The PDK used here is IHP SG13G2 with a modified .lib file: the timing, capacitance and power values were changed, while the .lef, .gds and wire RC files are unchanged. All results below are for the modified .lib, and differ from what the original PDK gives.

**config.mk**
```make
export PLATFORM = ihp-sg13g2
export DESIGN_NAME = sram_bus_arbiter
export DESIGN_NICKNAME = d
export VERILOG_FILES = /design/src/rtl/sram_bus_arbiter.sv
export SDC_FILE = /design/constraint.sdc
export NUM_CORES = 1
export LEC_CHECK = 0
export BUFFER_PORTS_ARGS = -buffer_cell sg13g2_buf_4
export CORE_AREA = 20 20 122 115
export CTS_CLUSTER_SIZE = 6
export DETAILED_ROUTE_END_ITERATION = 6
export DIE_AREA = 0 0 142 135
export LIB_FILES = /design/modified/sg13g2_stdcell_typ_1p20V_25C.lib
export PLACE_DENSITY_LB_ADDON = 0.1
export SLEW_MARGIN = 15
export SYNTH_ARGS = -nofsm -noshare
export SYNTH_HDL_FRONTEND = slang
export SYNTH_SLANG_ARGS = --single-unit
```
**constraint.sdc**
```tcl
create_clock -name clk -period 1.8 [get_ports clk]
set_clock_uncertainty 0.1 [all_clocks]
set_input_delay 0 -clock clk [delete_from_list [all_inputs] [get_ports clk]]
set_output_delay 0 -clock clk [all_outputs]
set_load 0.01 [all_outputs]
```
**src/rtl/sram_bus_arbiter.sv**
```systemverilog
// Two-master (inst/data) to one-slave arbiter for the SRAM-like bus.
// An owner FIFO routes each data_ok/rdata back to the master that issued the request.
module sram_bus_arbiter #(
  parameter int MAX_OUTSTANDING = 2
) (
  input  logic        clk,
  input  logic        resetn,
  input  logic        inst_req,
  input  logic        inst_wr,
  input  logic [1:0]  inst_size,
  input  logic [31:0] inst_addr,
  input  logic [31:0] inst_wdata,
  output logic        inst_addr_ok,
  output logic        inst_data_ok,
  output logic [31:0] inst_rdata,
  input  logic        data_req,
  input  logic        data_wr,
  input  logic [1:0]  data_size,
  input  logic [31:0] data_addr,
  input  logic [31:0] data_wdata,
  output logic        data_addr_ok,
  output logic        data_data_ok,
  output logic [31:0] data_rdata,
  output logic        bus_req,
  output logic        bus_wr,
  output logic [1:0]  bus_size,
  output logic [31:0] bus_addr,
  output logic [31:0] bus_wdata,
  input  logic        bus_addr_ok,
  input  logic        bus_data_ok,
  input  logic [31:0] bus_rdata,
  output logic        busy,
  output logic        protocol_err
);

  localparam int PW = (MAX_OUTSTANDING > 1) ? $clog2(MAX_OUTSTANDING) : 1;
  localparam int CW = $clog2(MAX_OUTSTANDING + 1);
  localparam logic [CW-1:0] CNT_MAX  = CW'(MAX_OUTSTANDING);
  localparam logic [PW-1:0] PTR_LAST = PW'(MAX_OUTSTANDING - 1);

  typedef enum logic {
    OWN_INST = 1'b0,
    OWN_DATA = 1'b1
  } owner_e;

  logic [(1<<PW)-1:0] owner_q;
  logic [PW-1:0]      head_q;
  logic [PW-1:0]      tail_q;
  logic [CW-1:0]      count_q;
  logic               lock_q;
  owner_e             lock_owner_q;
  logic               perr_q;

  owner_e grant;
  logic   grant_vld;
  logic   full;
  logic   push;
  logic   pop;
  logic   head_owner;

  function automatic logic [PW-1:0] ptr_inc(input logic [PW-1:0] p);
    return (p == PTR_LAST) ? '0 : p + 1'b1;
  endfunction

  // A locked owner keeps the bus until its pending request is accepted.
  always_comb begin
    grant     = OWN_INST;
    grant_vld = 1'b0;
    if (lock_q) begin
      grant     = lock_owner_q;
      grant_vld = 1'b1;
    end else if (data_req) begin
      grant     = OWN_DATA;
      grant_vld = 1'b1;
    end else if (inst_req) begin
      grant     = OWN_INST;
      grant_vld = 1'b1;
    end
  end

  // Full is taken from the registered count only: a same-cycle pop never opens a slot.
  assign full = (count_q == CNT_MAX);

  always_comb begin
    bus_req   = 1'b0;
    bus_wr    = 1'b0;
    bus_size  = 2'd0;
    bus_addr  = 32'd0;
    bus_wdata = 32'd0;
    if (resetn && grant_vld) begin
      if (grant == OWN_DATA) begin
        bus_req   = data_req && !full;
        bus_wr    = data_wr;
        bus_size  = data_size;
        bus_addr  = data_addr;
        bus_wdata = data_wdata;
      end else begin
        bus_req   = inst_req && !full;
        bus_wr    = inst_wr;
        bus_size  = inst_size;
        bus_addr  = inst_addr;
        bus_wdata = inst_wdata;
      end
    end
  end

  assign push       = bus_req && bus_addr_ok;
  assign pop        = bus_data_ok && (count_q != '0);
  assign head_owner = owner_q[head_q];

  assign inst_addr_ok = push && (grant == OWN_INST);
  assign data_addr_ok = push && (grant == OWN_DATA);
  assign inst_data_ok = resetn && pop && !head_owner;
  assign data_data_ok = resetn && pop && head_owner;
  assign inst_rdata   = resetn ? bus_rdata : 32'd0;
  assign data_rdata   = resetn ? bus_rdata : 32'd0;
  assign busy         = (count_q != '0);
  assign protocol_err = perr_q;

  always_ff @(posedge clk or negedge resetn) begin
    if (!resetn) begin
      owner_q      <= '0;
      head_q       <= '0;
      tail_q       <= '0;
      count_q      <= '0;
      lock_q       <= 1'b0;
      lock_owner_q <= OWN_INST;
      perr_q       <= 1'b0;
    end else begin
      if (push) begin
        owner_q[tail_q] <= (grant == OWN_DATA);
        tail_q          <= ptr_inc(tail_q);
      end
      if (pop) begin
        head_q <= ptr_inc(head_q);
      end
      case ({push, pop})
        2'b10:   count_q <= count_q + 1'b1;
        2'b01:   count_q <= count_q - 1'b1;
        default: count_q <= count_q;
      endcase
      // Lock follows every presented request; it clears only on acceptance.
      if (bus_req) begin
        lock_q       <= !bus_addr_ok;
        lock_owner_q <= grant;
      end
      if (bus_data_ok && (count_q == '0)) begin
        perr_q <= 1'b1;
      end
    end
  end

endmodule
```
**ihp-sg13g2_excerpts/config.mk**
```make
# From ihp-sg13g2/config.mk (excerpt)
# The design's config.mk overrides what is set with ?=.
export DONT_USE_CELLS += \
sg13g2_lgcp_1 \
sg13g2_sighold \
sg13g2_slgcp_1 \
sg13g2_dfrbp_2
export CORE_MARGIN ?= 17.5
export PLACE_DENSITY ?= 0.65
export MIN_ROUTING_LAYER    ?= Metal2
export MAX_ROUTING_LAYER    ?= Metal5
```
**ihp-sg13g2_excerpts/tech.lef**
```lef
# From ihp-sg13g2/lef/sg13g2_tech.lef (excerpt)
LAYER Metal2
  TYPE ROUTING ;
  DIRECTION VERTICAL ;
  PITCH 0.48 ;
  WIDTH 0.20 ;
END Metal2
LAYER Metal3
  TYPE ROUTING ;
  DIRECTION HORIZONTAL ;
  PITCH 0.42 ;
  WIDTH 0.20 ;
END Metal3
LAYER Metal4
  TYPE ROUTING ;
  DIRECTION VERTICAL ;
  PITCH 0.48 ;
  WIDTH 0.20 ;
END Metal4
LAYER Metal5
  TYPE ROUTING ;
  DIRECTION HORIZONTAL ;
  PITCH 0.42 ;
  WIDTH 0.20 ;
END Metal5
# From ihp-sg13g2/lef/sg13g2_stdcell.lef (excerpt)
SITE CoreSite
  CLASS CORE ;
  SIZE 0.48 BY 3.78 ;
END CoreSite
```
**ihp-sg13g2_excerpts/setRC.tcl**
```tcl
# From ihp-sg13g2/setRC.tcl (excerpt)
# kohm/um and pF/um, for estimates until the routed wires are extracted.
set_layer_rc -layer Metal2 -resistance 2.53519E-03 -capacitance 1.69121E-04
set_layer_rc -layer Metal3 -resistance 1.54329E-03 -capacitance 1.82832E-04
set_layer_rc -layer Metal4 -resistance 6.31424E-04 -capacitance 1.66454E-04
set_layer_rc -layer Metal5 -resistance 6.84051E-04 -capacitance 8.57431E-05
set_wire_rc -signal -resistance 2.07259E-03 -capacitance 1.73072E-04
set_wire_rc -clock -resistance 2.48603E-03 -capacitance 1.44812E-04
```
**ihp-sg13g2_excerpts/modified/cells.lib**
```liberty
/* modified .lib (not the original values) */
/* Excerpt of the modified library that the flow read. It holds, for a selection of cell families,
   the type with the most instances after synthesis (run 1). It also covers part of the worst setup
   path after synthesis (run 1). Delay tables are given for some arcs of that path, cut to the rows
   and columns near its slews and loads. Of an arc's conditions, only those that set its delay on
   the path are kept. The other tables are samples, cut to their first index points. Everything else
   is left out. */
/* /design/modified/sg13g2_stdcell_typ_1p20V_25C.lib (modified) */
library (sg13g2_stdcell_typ_1p20V_25C) {
  delay_model : table_lookup;
  capacitive_load_unit (1,pf);
  leakage_power_unit : "1pW";
  time_unit : "1ns";
  voltage_unit : "1V";
  nom_voltage : 1.2;
  power_lut_template (POWER_7x7ds1) {
    variable_1 : input_transition_time;
    variable_2 : total_output_net_capacitance;
  }
  lu_table_template (TIMING_DELAY_7x7ds1) {
    variable_1 : input_net_transition;
    variable_2 : total_output_net_capacitance;
  }
  power_lut_template (passive_POWER_7x1ds1) {
    variable_1 : input_transition_time;
  }
  cell (sg13g2_a21oi_1) {
    area : 9.072;
    cell_leakage_power : 180.874;
    pin (Y) {
      direction : "output";
      function : "!((A1*A2)+B1)";
      max_capacitance : 0.3;
      timing () {
        related_pin : "A1";
        timing_sense : negative_unate;
        timing_type : combinational;
        cell_rise (TIMING_DELAY_7x7ds1) {
          index_1 ("0.0186, 0.0966");
          index_2 ("0.001, 0.0234");
          values ( \
            "0.0572304, 0.218018", \
            "0.0886303, 0.257618" \
          );
        }
      }
      internal_power () {
        related_pin : "B1";
        rise_power (POWER_7x7ds1) {
          index_1 ("0.0186, 0.0966");
          index_2 ("0.001, 0.0234");
          values ( \
            "0.00165358, 0.00198351", \
            "0.00160976, 0.00180001" \
          );
        }
      }
    }
    pin (A1) {
      direction : "input";
      capacitance : 0.00286322;
      rise_capacitance : 0.00283662;
      fall_capacitance : 0.00288982;
    }
    pin (A2) {
      direction : "input";
      capacitance : 0.00289702;
      rise_capacitance : 0.00294103;
      fall_capacitance : 0.002853;
    }
    pin (B1) {
      direction : "input";
      capacitance : 0.00273438;
      rise_capacitance : 0.00280136;
      fall_capacitance : 0.0026674;
    }
  }
  cell (sg13g2_and2_1) {
    area : 9.072;
    cell_leakage_power : 163.756;
    pin (X) {
      direction : "output";
      function : "(A*B)";
      max_capacitance : 0.3;
    }
    pin (A) {
      direction : "input";
      capacitance : 0.00223745;
      rise_capacitance : 0.00223905;
      fall_capacitance : 0.00223585;
    }
    pin (B) {
      direction : "input";
      capacitance : 0.00223179;
      rise_capacitance : 0.00227876;
      fall_capacitance : 0.00218481;
    }
  }
  cell (sg13g2_and3_2) {
    area : 12.7008;
    pin (X) {
      direction : "output";
      function : "(A*B*C)";
      max_capacitance : 0.6;
      timing () {
        related_pin : "C";
        timing_sense : positive_unate;
        timing_type : combinational;
        cell_rise (TIMING_DELAY_7x7ds1) {
          index_1 ("0.0186, 0.0966");
          index_2 ("0.001, 0.0468, 0.078");
          values ( \
            "0.147513, 0.252427, 0.305745", \
            "0.182939, 0.28818, 0.341926" \
          );
        }
      }
    }
    pin (A) {
      direction : "input";
      capacitance : 0.00224792;
      rise_capacitance : 0.00224464;
      fall_capacitance : 0.00225121;
    }
    pin (B) {
      direction : "input";
      capacitance : 0.00222108;
      rise_capacitance : 0.00226233;
      fall_capacitance : 0.00217984;
    }
    pin (C) {
      direction : "input";
      capacitance : 0.0022245;
      rise_capacitance : 0.00227564;
      fall_capacitance : 0.00217335;
    }
  }
  cell (sg13g2_buf_1) {
    area : 7.2576;
    cell_leakage_power : 227.253;
    pin (X) {
      direction : "output";
      function : "A";
      max_capacitance : 0.3;
      timing () {
        related_pin : "A";
        timing_sense : positive_unate;
        timing_type : combinational;
        cell_rise (TIMING_DELAY_7x7ds1) {
          index_1 ("0.0186, 0.0966");
          index_2 ("0.001, 0.0234, 0.039");
          values ( \
            "0.0452278, 0.104937, 0.144591", \
            "0.0755066, 0.135797, 0.175516" \
          );
        }
      }
    }
    pin (A) {
      direction : "input";
      capacitance : 0.00230866;
      rise_capacitance : 0.00233858;
      fall_capacitance : 0.00227873;
    }
  }
  cell (sg13g2_dfrbpq_1) {
    area : 48.9888;
    cell_leakage_power : 1026.14;
    pin (Q) {
      direction : "output";
      function : "IQ";
      max_capacitance : 0.3;
      timing () {
        related_pin : "CLK";
        timing_sense : non_unate;
        timing_type : rising_edge;
        cell_rise (TIMING_DELAY_7x7ds1) {
          index_1 ("0.0186, 0.0966, 0.174");
          index_2 ("0.001, 0.0234");
          values ( \
            "0.151623, 0.214909", \
            "0.188067, 0.251911", \
            "0.212965, 0.276693" \
          );
        }
      }
    }
    pin (CLK) {
      direction : "input";
      capacitance : 0.00368367;
      rise_capacitance : 0.00394924;
      fall_capacitance : 0.00337385;
      internal_power () {
        rise_power (passive_POWER_7x1ds1) {
          index_1 ("0.0186, 0.0966, 0.174");
          values ( \
            "0.0143608, 0.0138587, 0.013893" \
          );
        }
      }
    }
    pin (D) {
      direction : "input";
      capacitance : 0.00188809;
      rise_capacitance : 0.00187467;
      fall_capacitance : 0.00190153;
    }
    pin (RESET_B) {
      direction : "input";
      capacitance : 0.00676526;
      rise_capacitance : 0.00677846;
      fall_capacitance : 0.00675425;
    }
    ff (IQ,IQN) {
      clear : "RESET_B'";
      clocked_on : "CLK";
      next_state : "D";
    }
  }
  cell (sg13g2_inv_1) {
    area : 5.4432;
    cell_leakage_power : 151.838;
    pin (Y) {
      direction : "output";
      function : "!(A)";
      max_capacitance : 0.3;
      timing () {
        related_pin : "A";
        timing_sense : negative_unate;
        timing_type : combinational;
        cell_rise (TIMING_DELAY_7x7ds1) {
          index_1 ("0.0186, 0.0966");
          index_2 ("0.001, 0.0234, 0.039");
          values ( \
            "0.0203591, 0.0840479, 0.126856", \
            "0.0394351, 0.126105, 0.170619" \
          );
        }
      }
    }
    pin (A) {
      direction : "input";
      capacitance : 0.00361299;
      rise_capacitance : 0.00367819;
      fall_capacitance : 0.00354779;
    }
  }
  cell (sg13g2_mux2_1) {
    area : 18.144;
    cell_leakage_power : 288.217;
    pin (X) {
      direction : "output";
      function : "(!S*A0)+(S*A1)";
      max_capacitance : 0.3;
      timing () {
        related_pin : "A0";
        timing_sense : positive_unate;
        timing_type : combinational;
        cell_rise (TIMING_DELAY_7x7ds1) {
          index_1 ("0.0186, 0.0966, 0.174");
          index_2 ("0.001, 0.0234");
          values ( \
            "0.0800954, 0.151691", \
            "0.1161, 0.188033", \
            "0.1406, 0.213439" \
          );
        }
      }
    }
    pin (A0) {
      direction : "input";
      capacitance : 0.00291958;
      rise_capacitance : 0.00296416;
      fall_capacitance : 0.00287498;
    }
    pin (A1) {
      direction : "input";
      capacitance : 0.00302884;
      rise_capacitance : 0.00307325;
      fall_capacitance : 0.00298444;
    }
    pin (S) {
      direction : "input";
      capacitance : 0.00530283;
      rise_capacitance : 0.00535142;
      fall_capacitance : 0.00525423;
    }
  }
  cell (sg13g2_nand2_1) {
    area : 7.2576;
    cell_leakage_power : 202.302;
    pin (Y) {
      direction : "output";
      function : "!(A*B)";
      max_capacitance : 0.3;
      internal_power () {
        related_pin : "B";
        rise_power (POWER_7x7ds1) {
          index_1 ("0.0186, 0.0966");
          index_2 ("0.001, 0.0234");
          values ( \
            "0.0020716, 0.00222829", \
            "0.00190959, 0.00208372" \
          );
        }
      }
    }
    pin (A) {
      direction : "input";
      capacitance : 0.00343426;
      rise_capacitance : 0.00348389;
      fall_capacitance : 0.00338462;
    }
    pin (B) {
      direction : "input";
      capacitance : 0.00354396;
      rise_capacitance : 0.00368428;
      fall_capacitance : 0.00340364;
    }
  }
  cell (sg13g2_nand2b_1) {
    area : 9.072;
    pin (Y) {
      direction : "output";
      function : "!(!A_N*B)";
      max_capacitance : 0.3;
      timing () {
        related_pin : "A_N";
        timing_sense : positive_unate;
        timing_type : combinational;
        cell_rise (TIMING_DELAY_7x7ds1) {
          index_1 ("0.0186, 0.0966");
          index_2 ("0.001, 0.0234");
          values ( \
            "0.0656333, 0.148129", \
            "0.107656, 0.190871" \
          );
        }
      }
    }
    pin (A_N) {
      direction : "input";
      capacitance : 0.00266819;
      rise_capacitance : 0.0027038;
      fall_capacitance : 0.00263259;
    }
    pin (B) {
      direction : "input";
      capacitance : 0.00360019;
      rise_capacitance : 0.00374101;
      fall_capacitance : 0.00345938;
    }
  }
  cell (sg13g2_nand3_1) {
    area : 9.072;
    pin (Y) {
      direction : "output";
      function : "!(A*B*C)";
      max_capacitance : 0.3;
      timing () {
        related_pin : "B";
        timing_sense : negative_unate;
        timing_type : combinational;
        cell_fall (TIMING_DELAY_7x7ds1) {
          index_1 ("0.0186, 0.0966");
          index_2 ("0.001, 0.0234");
          values ( \
            "0.0671766, 0.23769", \
            "0.0999191, 0.281062" \
          );
        }
      }
    }
    pin (A) {
      direction : "input";
      capacitance : 0.00342693;
      rise_capacitance : 0.00346973;
      fall_capacitance : 0.00338412;
    }
    pin (B) {
      direction : "input";
      capacitance : 0.00358129;
      rise_capacitance : 0.00370674;
      fall_capacitance : 0.00345584;
    }
    pin (C) {
      direction : "input";
      capacitance : 0.00354521;
      rise_capacitance : 0.0036893;
      fall_capacitance : 0.00340113;
    }
  }
  cell (sg13g2_nor2b_1) {
    area : 9.072;
    cell_leakage_power : 270.937;
    pin (Y) {
      direction : "output";
      function : "!(A+!B_N)";
      max_capacitance : 0.3;
      timing () {
        related_pin : "A";
        timing_sense : negative_unate;
        timing_type : combinational;
        cell_rise (TIMING_DELAY_7x7ds1) {
          index_1 ("0.0186, 0.0966");
          index_2 ("0.001, 0.0234, 0.039");
          values ( \
            "0.0275512, 0.131109, 0.20144", \
            "0.0454382, 0.158621, 0.229042" \
          );
        }
      }
    }
    pin (A) {
      direction : "input";
      capacitance : 0.0026896;
      rise_capacitance : 0.00275759;
      fall_capacitance : 0.00262161;
    }
    pin (B_N) {
      direction : "input";
      capacitance : 0.00208466;
      rise_capacitance : 0.00211244;
      fall_capacitance : 0.00205688;
    }
  }
  cell (sg13g2_o21ai_1) {
    area : 9.072;
    cell_leakage_power : 244.415;
    pin (Y) {
      direction : "output";
      function : "!((A1+A2)*B1)";
      max_capacitance : 0.3;
      timing () {
        related_pin : "A1";
        timing_sense : negative_unate;
        timing_type : combinational;
        cell_rise (TIMING_DELAY_7x7ds1) {
          index_1 ("0.0186, 0.0966");
          index_2 ("0.001, 0.0234");
          values ( \
            "0.0835519, 0.279534", \
            "0.119185, 0.32004" \
          );
        }
      }
    }
    pin (A1) {
      direction : "input";
      capacitance : 0.00323669;
      rise_capacitance : 0.00332561;
      fall_capacitance : 0.00314776;
    }
    pin (A2) {
      direction : "input";
      capacitance : 0.00320698;
      rise_capacitance : 0.00338644;
      fall_capacitance : 0.00302751;
    }
    pin (B1) {
      direction : "input";
      capacitance : 0.00308124;
      rise_capacitance : 0.00316764;
      fall_capacitance : 0.00299485;
    }
  }
  cell (sg13g2_or2_2) {
    area : 10.8864;
    cell_leakage_power : 403.486;
    pin (X) {
      direction : "output";
      function : "(A+B)";
      max_capacitance : 0.6;
      timing () {
        related_pin : "A";
        timing_sense : positive_unate;
        timing_type : combinational;
        cell_rise (TIMING_DELAY_7x7ds1) {
          index_1 ("0.0186, 0.0966, 0.174");
          index_2 ("0.001, 0.0468, 0.078");
          values ( \
            "0.0492673, 0.102258, 0.134562", \
            "0.0800103, 0.13357, 0.165861", \
            "0.101011, 0.156157, 0.188395" \
          );
        }
      }
    }
    pin (A) {
      direction : "input";
      capacitance : 0.00292275;
      rise_capacitance : 0.0029088;
      fall_capacitance : 0.00293671;
    }
    pin (B) {
      direction : "input";
      capacitance : 0.00271752;
      rise_capacitance : 0.00277988;
      fall_capacitance : 0.00265515;
    }
  }
  cell (sg13g2_xnor2_1) {
    area : 14.5152;
    cell_leakage_power : 299.941;
    pin (Y) {
      direction : "output";
      function : "!(A^B)";
      max_capacitance : 0.3;
      timing () {
        related_pin : "A";
        timing_sense : positive_unate;
        timing_type : combinational;
        when : "B";
        cell_fall (TIMING_DELAY_7x7ds1) {
          index_1 ("0.174, 0.3294");
          index_2 ("0.001, 0.0234");
          values ( \
            "0.145795, 0.254925", \
            "0.1835, 0.293845" \
          );
        }
      }
    }
    pin (A) {
      direction : "input";
      capacitance : 0.00657749;
      rise_capacitance : 0.00661633;
      fall_capacitance : 0.00653866;
    }
    pin (B) {
      direction : "input";
      capacitance : 0.00595332;
      rise_capacitance : 0.00597824;
      fall_capacitance : 0.0059284;
    }
  }
}
```
Results with the modified .lib:
**Word-level counts from Yosys, hierarchy flattened**

Cells that the tools add are included.

- Add/sub/neg operators: 4
- $lt $le $gt $ge: 3
- Equality and inequality tests: 3
- Multiplexer cells: 24
- Bitwise operators: 1
- Reduce and logical (&&, ||, !) cells: 18

Operators by type and width:

| operator | count |
|---|---|
| $mux 32 | 5 |
| $mux 1 | 14 |
| $logic_and 1x1->1 | 12 |
| $eq 2x2->1 const B | 2 |
| $lt 1x2->1 const B | 2 |
| $mux 2 | 2 |
| $pmux 2 s2 | 1 |
| $reduce_bool 2->1 | 2 |
| $logic_not 1->1 | 3 |
| $add 1x1->1 const B | 2 |
| $add 2x1->2 const B | 1 |
| $bwmux 2 | 1 |
| $eq 2x1->1 const B | 1 |
| $logic_not 2->1 | 1 |
| $sub 2x1->2 const B | 1 |
| $demux 1 s1 | 1 |
| $ge 1x1->1 const B | 1 |
| $not 1->1 | 1 |

- Flip-flop bits (word level): 9
- Input bits: 172
- Output and inout port bits: 138
- Word-level logic and storage cells: 60

**Logic depth before layout (Yosys ltp)**

Gate-level depths: netlist (run 1).

- Depth in word-level cells: 8
- Gate-level depth with buffers: 7
- Mapped depth without buffers: 4

**Worst setup path before layout (run 1)**

No wires, ideal clock.

- Path type: register to register
- Start point: register count_q[0]
- End point: register count_q[0]
- Setup time: 128 ps
- Arrival time: 883 ps
- Data required time: 1572 ps
- Slack: 690 ps
- Stages on the path, launching flop included: 5
- Buffers on the path: 0
- Cells stage by stage: dfrbpq_1 > nand2b_1 > and3_2 > nand3_1 > xnor2_1

- Cells in the longest elaborated chain, start to end: 8
- Elaborated cells between the ends (all ways): 15
- Classes of those cells: add/sub (2); eq/ne (3); mux (3); reduce/logical (7)

Ends and longest elaborated chain:

| what | RTL line | RTL |
|---|---|---|
| start, declared | 49 | `logic [CW-1:0] count_q;` |
| start signal, assigned | 138 | `2'b10: count_q <= count_q + 1'b1;` |
| start signal, assigned | 139 | `2'b01: count_q <= count_q - 1'b1;` |
| start signal, assigned | 140 | `default: count_q <= count_q;` |
| $eq 2x2->1 | 82 | `assign full = (count_q == CNT_MAX);` |
| $logic_not 1->1 | 92, 98 |  |
| $logic_and 1x1->1, on equally long branches | 98, 92 |  |
| $mux 1 | 91 | `if (grant == OWN_DATA) begin` |
| $mux 1 | 90 | `if (resetn && grant_vld) begin` |
| $logic_and 1x1->1 | 107 | `assign push = bus_req && bus_addr_ok;` |
| $eq 2x1->1 or $eq 2x2->1 (tied branches) | 137 | `case ({push, pop})` |
| $pmux 2 s2 or $reduce_bool 2->1 (tied branches) | - |  |

Parallel ways exist; a longest one is shown, timed or not.
A chain may end at the register's enable or synchronous reset.

**Worst setup path after layout (run 1)**

- Start point: input data_req
- End point: output bus_addr[11]

- Cells in the longest elaborated chain, start to end: 4
- Elaborated cells between the ends (all ways): 7
- Classes of those cells: mux (6); reduce/logical (1)

Ends and longest elaborated chain:

| what | RTL line | RTL |
|---|---|---|
| start, declared | 16 | `input logic data_req,` |
| $mux 1 | 72 | `end else if (data_req) begin` |
| $mux 1 | 69 | `if (lock_q) begin` |
| $mux 32 or $logic_and 1x1->1 (tied branches) | 91, 90 |  |
| $mux 32 (*) | 90 |  |
| end, declared | 27 | `output logic [31:0] bus_addr,` |

Mark *: on every way between the ends. The rest lies on a longest branch, timed or not.

**Use of the excerpt's cells after synthesis (run 1)**

Instances and area:

| cell type | count | area of all instances (um^2) |
|---|---|---|
| nand2_1 | 136 | 987.0 |
| a21oi_1 | 69 | 626.0 |
| buf_1 | 46 | 333.8 |
| and2_1 | 32 | 290.3 |
| dfrbpq_1 | 9 | 440.9 |
| mux2_1 | 5 | 90.7 |
| xnor2_1 | 5 | 72.6 |
| inv_1 | 4 | 21.8 |
| nand2b_1 | 3 | 27.2 |
| nand3_1 | 3 | 27.2 |
| nor2b_1 | 3 | 27.2 |
| or2_2 | 2 | 21.8 |
| o21ai_1 | 2 | 18.1 |
| and3_2 | 1 | 12.7 |
| types not in the excerpt (12) | 27 | 301.2 |
| all cells | 347 | 3298.6 |

**Slew, load and delay along the worst setup path after synthesis (run 1)**

No wires, ideal clock.

- Path type: register to register
- Launch clock arrival: 0.0000 ns

Arc by arc:

| cell type | pins | transitions | slew at the input (ns) | load (pF) | cell delay (ns) | output arrival (ns) |
|---|---|---|---|---|---|---|
| dfrbpq_1 | CLK to Q | rise to rise | 0.0000 | 0.0217 | 0.2012 | 0.2012 |
| nand2b_1 | A_N to Y | rise to rise | 0.0936 | 0.0023 | 0.1108 | 0.3120 |
| and3_2 | C to X | rise to rise | 0.0409 | 0.0155 | 0.1909 | 0.5030 |
| nand3_1 | B to Y | rise to fall | 0.0682 | 0.0177 | 0.2202 | 0.7232 |
| xnor2_1 | A to Y | fall to fall | 0.2118 | 0.0019 | 0.1594 | 0.8825 |

- Arrival time: 0.8825 ns
- Data required time: 1.5724 ns
- Slack: 0.6899 ns

Results with the modified .lib:
==> flow_summary.ini, run 1 <==
[job]
drv.max_cap_violation_count = 0

[yosys]
synth_area_leaders = nand2_1, a21oi_1, dfrbpq_1, buf_1, and2_1
synthCells = 347
synth.most_common_cell = nand2_1
synth_seq_cells = 9
syn_nets = 519
ys_types = 26
syn_area_mm2 = 0.00330
ys_seq_area_share_pct = 13.4
yosysWarnings = 1
synth_commonest_cells = nand2_1, a21oi_1, buf_1, and2_1, buf_2
synth-main-ff-cell = dfrbpq_1
postSynthAreaPerCell_um2 = 9.51
synth_top_cell_by_area = nand2_1
yosys.area.top_type_share_pct = 29.9

[sta]
finalCritPeriodShare_pct = 90.5
final_max_slew_viol_count = 0
post-route-min-period_ps = 1630
fanout_violations = 0
slew_headroom_pct = 84.4
fmax_ghz = 0.614
finalHoldViolCount = 0
rsz0062_at_grt = false
worstMarginPinSlew_ps = 392
hold_ws_ps = 69.8
setup_violations = 0
tns_ps = 0

[floorplan]
taps = 0
io_pins = 310
die_h_um = 135
dieArea_mm2 = 0.0192
dieWidth_um = 142
placement_rows = 24
core_mm2 = 0.00923
start_util_pct = 35.7

[route]
drtIter0Drc = 157
drc = 0
wirelength_um = 20100
routed_via_density = 5.09
wl_metal4_um = 500
postRouteAntennaNets = 0
route.metal3.wl_um = 9670
wl_per_cell_um = 31.1
wl_metal2_um = 9970
route.vias.total = 3301
dr.pass1.iters = 4

[placement]
gp_congestion = 0.647
numPortBuffers = 309
dp.cells = 640
dp_hpwl_um = 18700

[cells_and_area]
diodes = 0
stdcell_count = 648
utilization_pct = 83.8
syn_to_final_growth_pct = 135
drive_gt1_share_pct = 49.2
final_nets = 821
nFillCells = 397

[critical_path]
cp_max_fo = 8
cpMostUsedCell = buf_1
startpoint_type = input port
arrival_ps = 1530
cp-end-kind = output port
cpPeakStageDelay_ps = 320
worstSetupPathType = in -> out
cp_cell_sequence = dlygate4sd3_1, buf_4, nor2b_1, a21o_2, buf_1, buf_1, buf_1, nand2_1, a21oi_1, buf_4
crit_required_ps = 1700
crit_path_top_delay_cell = dlygate4sd3_1

[global_route]
grt_pass1_wl_um = 28000
grt_usage_pct = 13.8
first_global_vias = 3324
grt_remaining_overflow = 0
antenna_found_initial = 0
grt_start_max_net_pins = 9

[clocking]
htreeDepth = 1
path_clk_slew_ps = 40
ctsLongestPathBuffers = 2
cts_sinks = 9
clk_latency_ps = 150
cts_tree = built
cts_buffers = 3
cts_setup_buffers = 0
cts_root_buf = buf_4

[run_status]
outcome = finished clean

[worst_hold_path]
worstHoldPathType = in -> reg

[power]
p_leak_nw = 350
vdd_ir_drop_max_v = 0.00473
power.density_mw_per_mm2 = 353
==> placed cells by master, fill, tap and decap left out, drive strengths merged <==
cell         instances
and3                 2
nor2b                3
dlygate4sd3          4
mux2                 5
nand4                2
a21o                 2
or2                  2
inv                  4
nand3b               1
buf                357
nand3                3
and4                 1
and2                33
xnor2                5
a21oi               70
nand2              136
dfrbpq               9
nor3                 1
nand2b               3
o21ai                2
nor2                 3
==> routing by layer <==
| layer | global-route usage [%] | part of all wire [%] | up-vias |
|---|---|---|---|
| Metal1 | - | - | 1684 |
| Metal2 | 33.7 | 50 | 1517 |
| Metal3 | 22.8 | 48 | 100 |
| Metal4 | 0 | 2.5 | 0 |
| Metal5 | 0 | 0 | - |
==> final timing paths <==
path,startpoint,cells past startpoint,to,slack [ps]
hold / removal,inst_req,4,count_q[1],70
max in group asynchronous,resetn,4,tail_q,930
hold reg to reg,protocol_err,2,protocol_err,200
min in group asynchronous,resetn,2,lock_q,270
setup / recovery,data_req,10,bus_addr[11],170
setup reg to reg,count_q[0],4,count_q[0],510
==> flip-flops by register name, summed over array words and instances, names as in the netlist <==
name          count
owner_q           2
tail_q            1
head_q            1
protocol_err      1
lock_owner_q      1
lock_q            1
count_q           2
==> final cells by class <==
type | count | area [µm²] | area share (%)
timing repair buffer | 357 | 4870 | 62.9
multi-input combinational | 274 | 2350 | 30.3
sequential | 9 | 441 | 5.70
clock buffer | 4 | 58.1 | 0.750
inverter | 4 | 21.8 | 0.281
==> timing repair <==
item                                    CTS  global route
hold buffers                              4             0
resized for setup                         0             1
endpoints found under the setup margin    0             1
hold endpoints to repair                  6             0
==> worst max-delay path: cells and delay by family <==
kind	cells	cell delay, ps
compound gates	2	300
buf+inv	6	970
simple gates	2	240
==> where the power goes <==
group	switching, mW	internal, mW
sequential	0.0545	0.494
combinational	1.06	0.990
clock	0.0524	0.0754
==> stage by stage <==
step / setup slack [ps] / instance area [µm²] / total power [mW]
after floorplan: 690 / 3300 / 1.58
after global placement: 456 / 7610 / 2.52
after detailed placement: 366 / 7610 / 2.58
after CTS: 130 / 7730 / 2.72
after global routing: 66.8 / 7740 / 2.92
final: 172 / 7740 / 2.73
==> logic make-up after synthesis <==
kind of cell / after synthesis / synth area share, %
AND/OR/NAND/NOR: 190 / 45.4
AO/OA/AOI/OAI: 74 / 20.7
buffers and inverters: 64 / 15.6
flip-flops: 9 / 13.4
XOR/XNOR: 5 / 2.20
multiplexers: 5 / 2.75
No activity file was read; power rests on OpenSTA's default activity.
==> run 2: changes to the inputs <==
Settings changed: CORE_AREA 20 20 122 115 to 20 20 132 124, DIE_AREA 0 0 142 135 to 0 0 152 144.
Results with the modified .lib:
==> run 2 against run 1 <==
Effect of this change:
- utilization down 13 points
- sequential power about the same
- critical path type unchanged
- cell area about the same
- cell count stayed put
- fmax rose by 1.5%
- largest cell class unchanged
- flip-flop and latch count unchanged
- global-route usage shrank 2.0 points
- combinational power about the same
- setup slack gained 24 ps
- critical path depth down 1
- largest power group unchanged
- first-iteration DRC count shrank 29%
==> flow_summary.ini, run 2 (synthesis results as in run 1) <==
[placement]
pre_cts_ws_ps = 478
numPortBuffers = 309
dp.cells = 641
dpl-instance-area_mm2 = 0.00764
dp_hpwl_um = 18400
gp_congestion = 0.718

[power]
power.density_mw_per_mm2 = 351
p_leak_nw = 470
vdd_ir_drop_max_v = 0.00953
fin_total_pwr_mw = 2.72

[global_route]
grt_pass1_wl_um = 28100
grt_remaining_overflow = 0
grt_usage_pct = 11.8
grt_start_max_net_pins = 9
first_global_vias = 3214
antenna_found_initial = 0

[route]
routed_via_density = 4.92
postRouteAntennaNets = 0
drc = 0
wl_per_cell_um = 30.4
wl_metal4_um = 323
route.vias.total = 3185
drtIter0Drc = 111
wl_metal2_um = 9680
wirelength_um = 19700
route.metal3.wl_um = 9670
dr.pass1.iters = 4

[run_status]
outcome = finished clean

[cells_and_area]
fin_area_mm2 = 0.00774
reg.largest.list = count_q: 2 flops, owner_q: 2 flops
final_nets = 821
syn_to_final_growth_pct = 135
layout_common_cells = buf_4, nand2_1, a21oi_1
nFillCells = 568
utilization_pct = 70.4
layout_commonest_cell = buf_4
diodes = 0
stdcell_count = 648
drive_gt1_share_pct = 50.0

[critical_path]
cp_cell_sequence = dlygate4sd3_1, buf_4, nor2b_1, a21o_1, buf_1, buf_1, nand2_1, a21oi_1, buf_4
cp-end-kind = output port
crit_path_top_delay_cell = dlygate4sd3_1
startpoint_type = input port
cpPeakStageDelay_ps = 320
cp_max_fo = 8
arrival_ps = 1500
worstSetupPathType = in -> out
crit_required_ps = 1700

[floorplan]
die_h_um = 144
taps = 0
dieWidth_um = 152
dieArea_mm2 = 0.0219
io_pins = 310
placement_rows = 26
start_util_pct = 30.0
core_mm2 = 0.0110

[sta]
setup_violations = 0
slew_headroom_pct = 78.4
finalHoldViolCount = 0
fmax_ghz = 0.624
worstMarginPinSlew_ps = 543
tns_ps = 0
hold_ws_ps = 97.2
finalCritPeriodShare_pct = 89.1
post-route-min-period_ps = 1600
final_max_slew_viol_count = 0
worst_slack_ps = 196
fanout_violations = 0
rsz0062_at_grt = false

[clocking]
cts_buffers = 3
cts_root_buf = buf_4
cts_tree = built
path_clk_slew_ps = 40
cts_sinks = 9
clk_latency_ps = 150
cts_setup_buffers = 0
htreeDepth = 1
ctsLongestPathBuffers = 2

[job]
drv.max_cap_violation_count = 0

[worst_hold_path]
worstHoldPathType = in -> reg
==> run 2: layout make-up <==
cell class                 instances  area, µm²  area share (%)
timing repair buffer             357       4880            63.0
sequential                         9        441            5.69
inverter                           4       21.8           0.281
clock buffer                       4       58.1           0.750
multi-input combinational        274       2340            30.3
==> run 2: repair_timing <==
| item | CTS | global route |
|---|---|---|
| endpoints found under the hold margin | 5 | 0 |
| hold buffers | 3 | 0 |
| gates resized for setup | 0 | 0 |
==> run 2: routing by layer <==
metal / vias up / track usage (%) / part of all wire, %
Metal3: 47 / 20.0 / 49
Metal1: 1686 / - / -
Metal4: 0 / 0 / 1.6
Metal2: 1452 / 28.1 / 49
Metal5: - / 0 / 0
==> run 2: path summary, 6_finish.rpt <==
check / slack (ps) / from / to / cells after the start
setup / recovery: 200 / data_req / bus_wdata[13] / 9
hold / removal: 100 / inst_req / count_q[1] / 4
setup reg to reg: 540 / count_q[0] / count_q[0] / 4
hold reg to reg: 210 / protocol_err / protocol_err / 2
max in group asynchronous: 1440 / resetn / lock_q / 2
min in group asynchronous: 130 / resetn / count_q[1] / 2
==> run 2: worst max-delay path: cells and delay by family <==
kind | cells | cell delay, ps
AOI/OAI and AO/OA | 2 | 350
buffers and inverters | 5 | 910
and+or+nand+nor | 2 | 230
==> run 2: power breakdown <==
part	switching [mW]	internal (mW)
sequential	0.0550	0.494
clock	0.0511	0.0754
combinational	1.04	1.00
total	1.15	1.57
==> run 3: changes to the inputs <==
Settings changed: BUFFER_PORTS_ARGS -buffer_cell sg13g2_buf_4 to -buffer_cell sg13g2_buf_1.
Results with the modified .lib:
==> run 3 against run 2 <==
Effect of this change:
- flip-flop and latch count unchanged
- setup slack better by 92 ps
- total power down 17%
- global-route usage down 1.8 points
- sequential share of layout area up 2.4 points
- combinational power down 23%
- fmax up 6.1%
- cell area down 30%
- clock-buffer cell count unchanged
- critical endpoint is now bus_wdata[27]
- highest routed layer unchanged
==> flow_summary.ini, run 3 (synthesis results as in run 1) <==
[global_route]
grt_pass1_wl_um = 24600
antenna_found_initial = 0
grt_remaining_overflow = 0
grt_start_max_net_pins = 9
grt_usage_pct = 10.0
first_global_vias = 3058

[job]
drv.max_cap_violation_count = 0

[clocking]
clk_latency_ps = 160
cts_buffers = 3
path_clk_slew_ps = 40
cts_root_buf = buf_4
ctsLongestPathBuffers = 2
htreeDepth = 1
cts_sinks = 9
cts_tree = built
cts.repair.resized = 0

[sta]
tns_ps = 0
rsz0062_at_grt = false
post-route-min-period_ps = 1510
slew_headroom_pct = 86.0
setup_violations = 0
final_max_slew_viol_count = 0
fmax_ghz = 0.662
fanout_violations = 0
finalHoldViolCount = 0
worstMarginPinSlew_ps = 351
worst_slack_ps = 289
finalCritPeriodShare_pct = 84.0

[cells_and_area]
stdcell_count = 643
reg.largest.list = count_q: 2 flops, owner_q: 2 flops
layout_commonest_cell = buf_1
drive_gt1_share_pct = 2.18
diodes = 0
fin_area_mm2 = 0.00545
utilization_pct = 49.6
syn_to_final_growth_pct = 65.1
final_nets = 816
layout_common_cells = buf_1, nand2_1, a21oi_1

[critical_path]
reg2reg_to = count_q[0]
regToRegStartpoint = count_q[0]
cp_max_fo = 8
r2r_setup_slack_ps = 570
reg2reg_depth = 4
crit_required_ps = 1700
startpoint_type = flip-flop
cpPeakStageDelay_ps = 280
crit_path_top_delay_cell = a21o_1
cp_cell_sequence = a21o_1, buf_2, buf_2, buf_1, nand2_1, a21oi_1, buf_1
endpoint = bus_wdata[27]
cp-startpoint = lock_owner_q
worstSetupPathType = reg -> out
cp-end-kind = output port
arrival_ps = 1410

[floorplan]
dieWidth_um = 152
die_h_um = 144
taps = 0
io_pins = 310
placement_rows = 26
dieArea_mm2 = 0.0219
start_util_pct = 30.0
core_mm2 = 0.0110

[route]
drtIter0Drc = 112
drc = 0
wirelength_um = 16900
wl_per_cell_um = 26.3
dr.pass1.iters = 4
routed_via_density = 4.83
route.vias.total = 3103
postRouteAntennaNets = 0

[placement]
dp.cells = 637
gp_congestion = 0.711
dp_hpwl_um = 15500
numPortBuffers = 309
dpl-instance-area_mm2 = 0.00536
pre_cts_ws_ps = 444

[power]
p_leak_nw = 491
vdd_ir_drop_max_v = 0.00707
power.density_mw_per_mm2 = 413

[run_status]
outcome = finished clean

[worst_hold_path]
worstHoldPathType = in -> reg
run 3: area by class of cell:
| cell class | instances | area, µm² |
|---|---|---|
| inverters | 4 | 21.8 |
| fillers | 729 | 5540 |
| multi-input cells | 274 | 2340 |
| clock buffers | 4 | 58.1 |
| repair buffers | 352 | 2580 |
| flip-flops and latches | 9 | 441 |
run 3: how the worst min path moves through the flow:
stage                        startpoint        endpoint  slack, ps  cells past startpoint
after floorplan             bus_data_ok    data_data_ok        -20                      2
after global placement     bus_rdata[5]   data_rdata[5]        110                      3
after detailed placement  bus_rdata[29]  data_rdata[29]        110                      3
after CTS                      data_req    lock_owner_q          6                      2
after global routing           data_req    lock_owner_q         20                      2
final                          data_req    lock_owner_q          5                      2
run 3: power breakdown:
part           internal, mW  switching, mW
Clock                0.0756         0.0580
Combinational         0.606          0.964
Sequential            0.494         0.0543
run 3: per-stage QoR:
step / hold slack [ps] / power, mW
global route: 16.0 / 2.45
CTS: 5.63 / 2.27
detailed placement: 112 / 2.13
floorplan: -19.9 / 1.58
finish: 5.33 / 2.25
global placement: 112 / 2.11
run 3: repair_timing:
action | CTS | global route
setup endpoints to repair | 0 | 0
hold buffers | 2 | 0
setup buffers | 0 | 0
endpoints found under the hold margin | 2 | 0
run 3: critical path: cells and delay by family (launching register included):
kind                   cells  cell delay, ps
AO/OA/AOI/OAI              2             390
buffers and inverters      4             510
flip-flops                 1             250
AND/OR/NAND/NOR            1             110
run 3: per-layer routing:
metal   routed length (µm)  track usage [%]  vias up
Metal5                   0                0        -
Metal4                 198            0.144        0
Metal3                8280             16.7       50
Metal2                8420             24.1     1376
Metal1                   -                -     1677
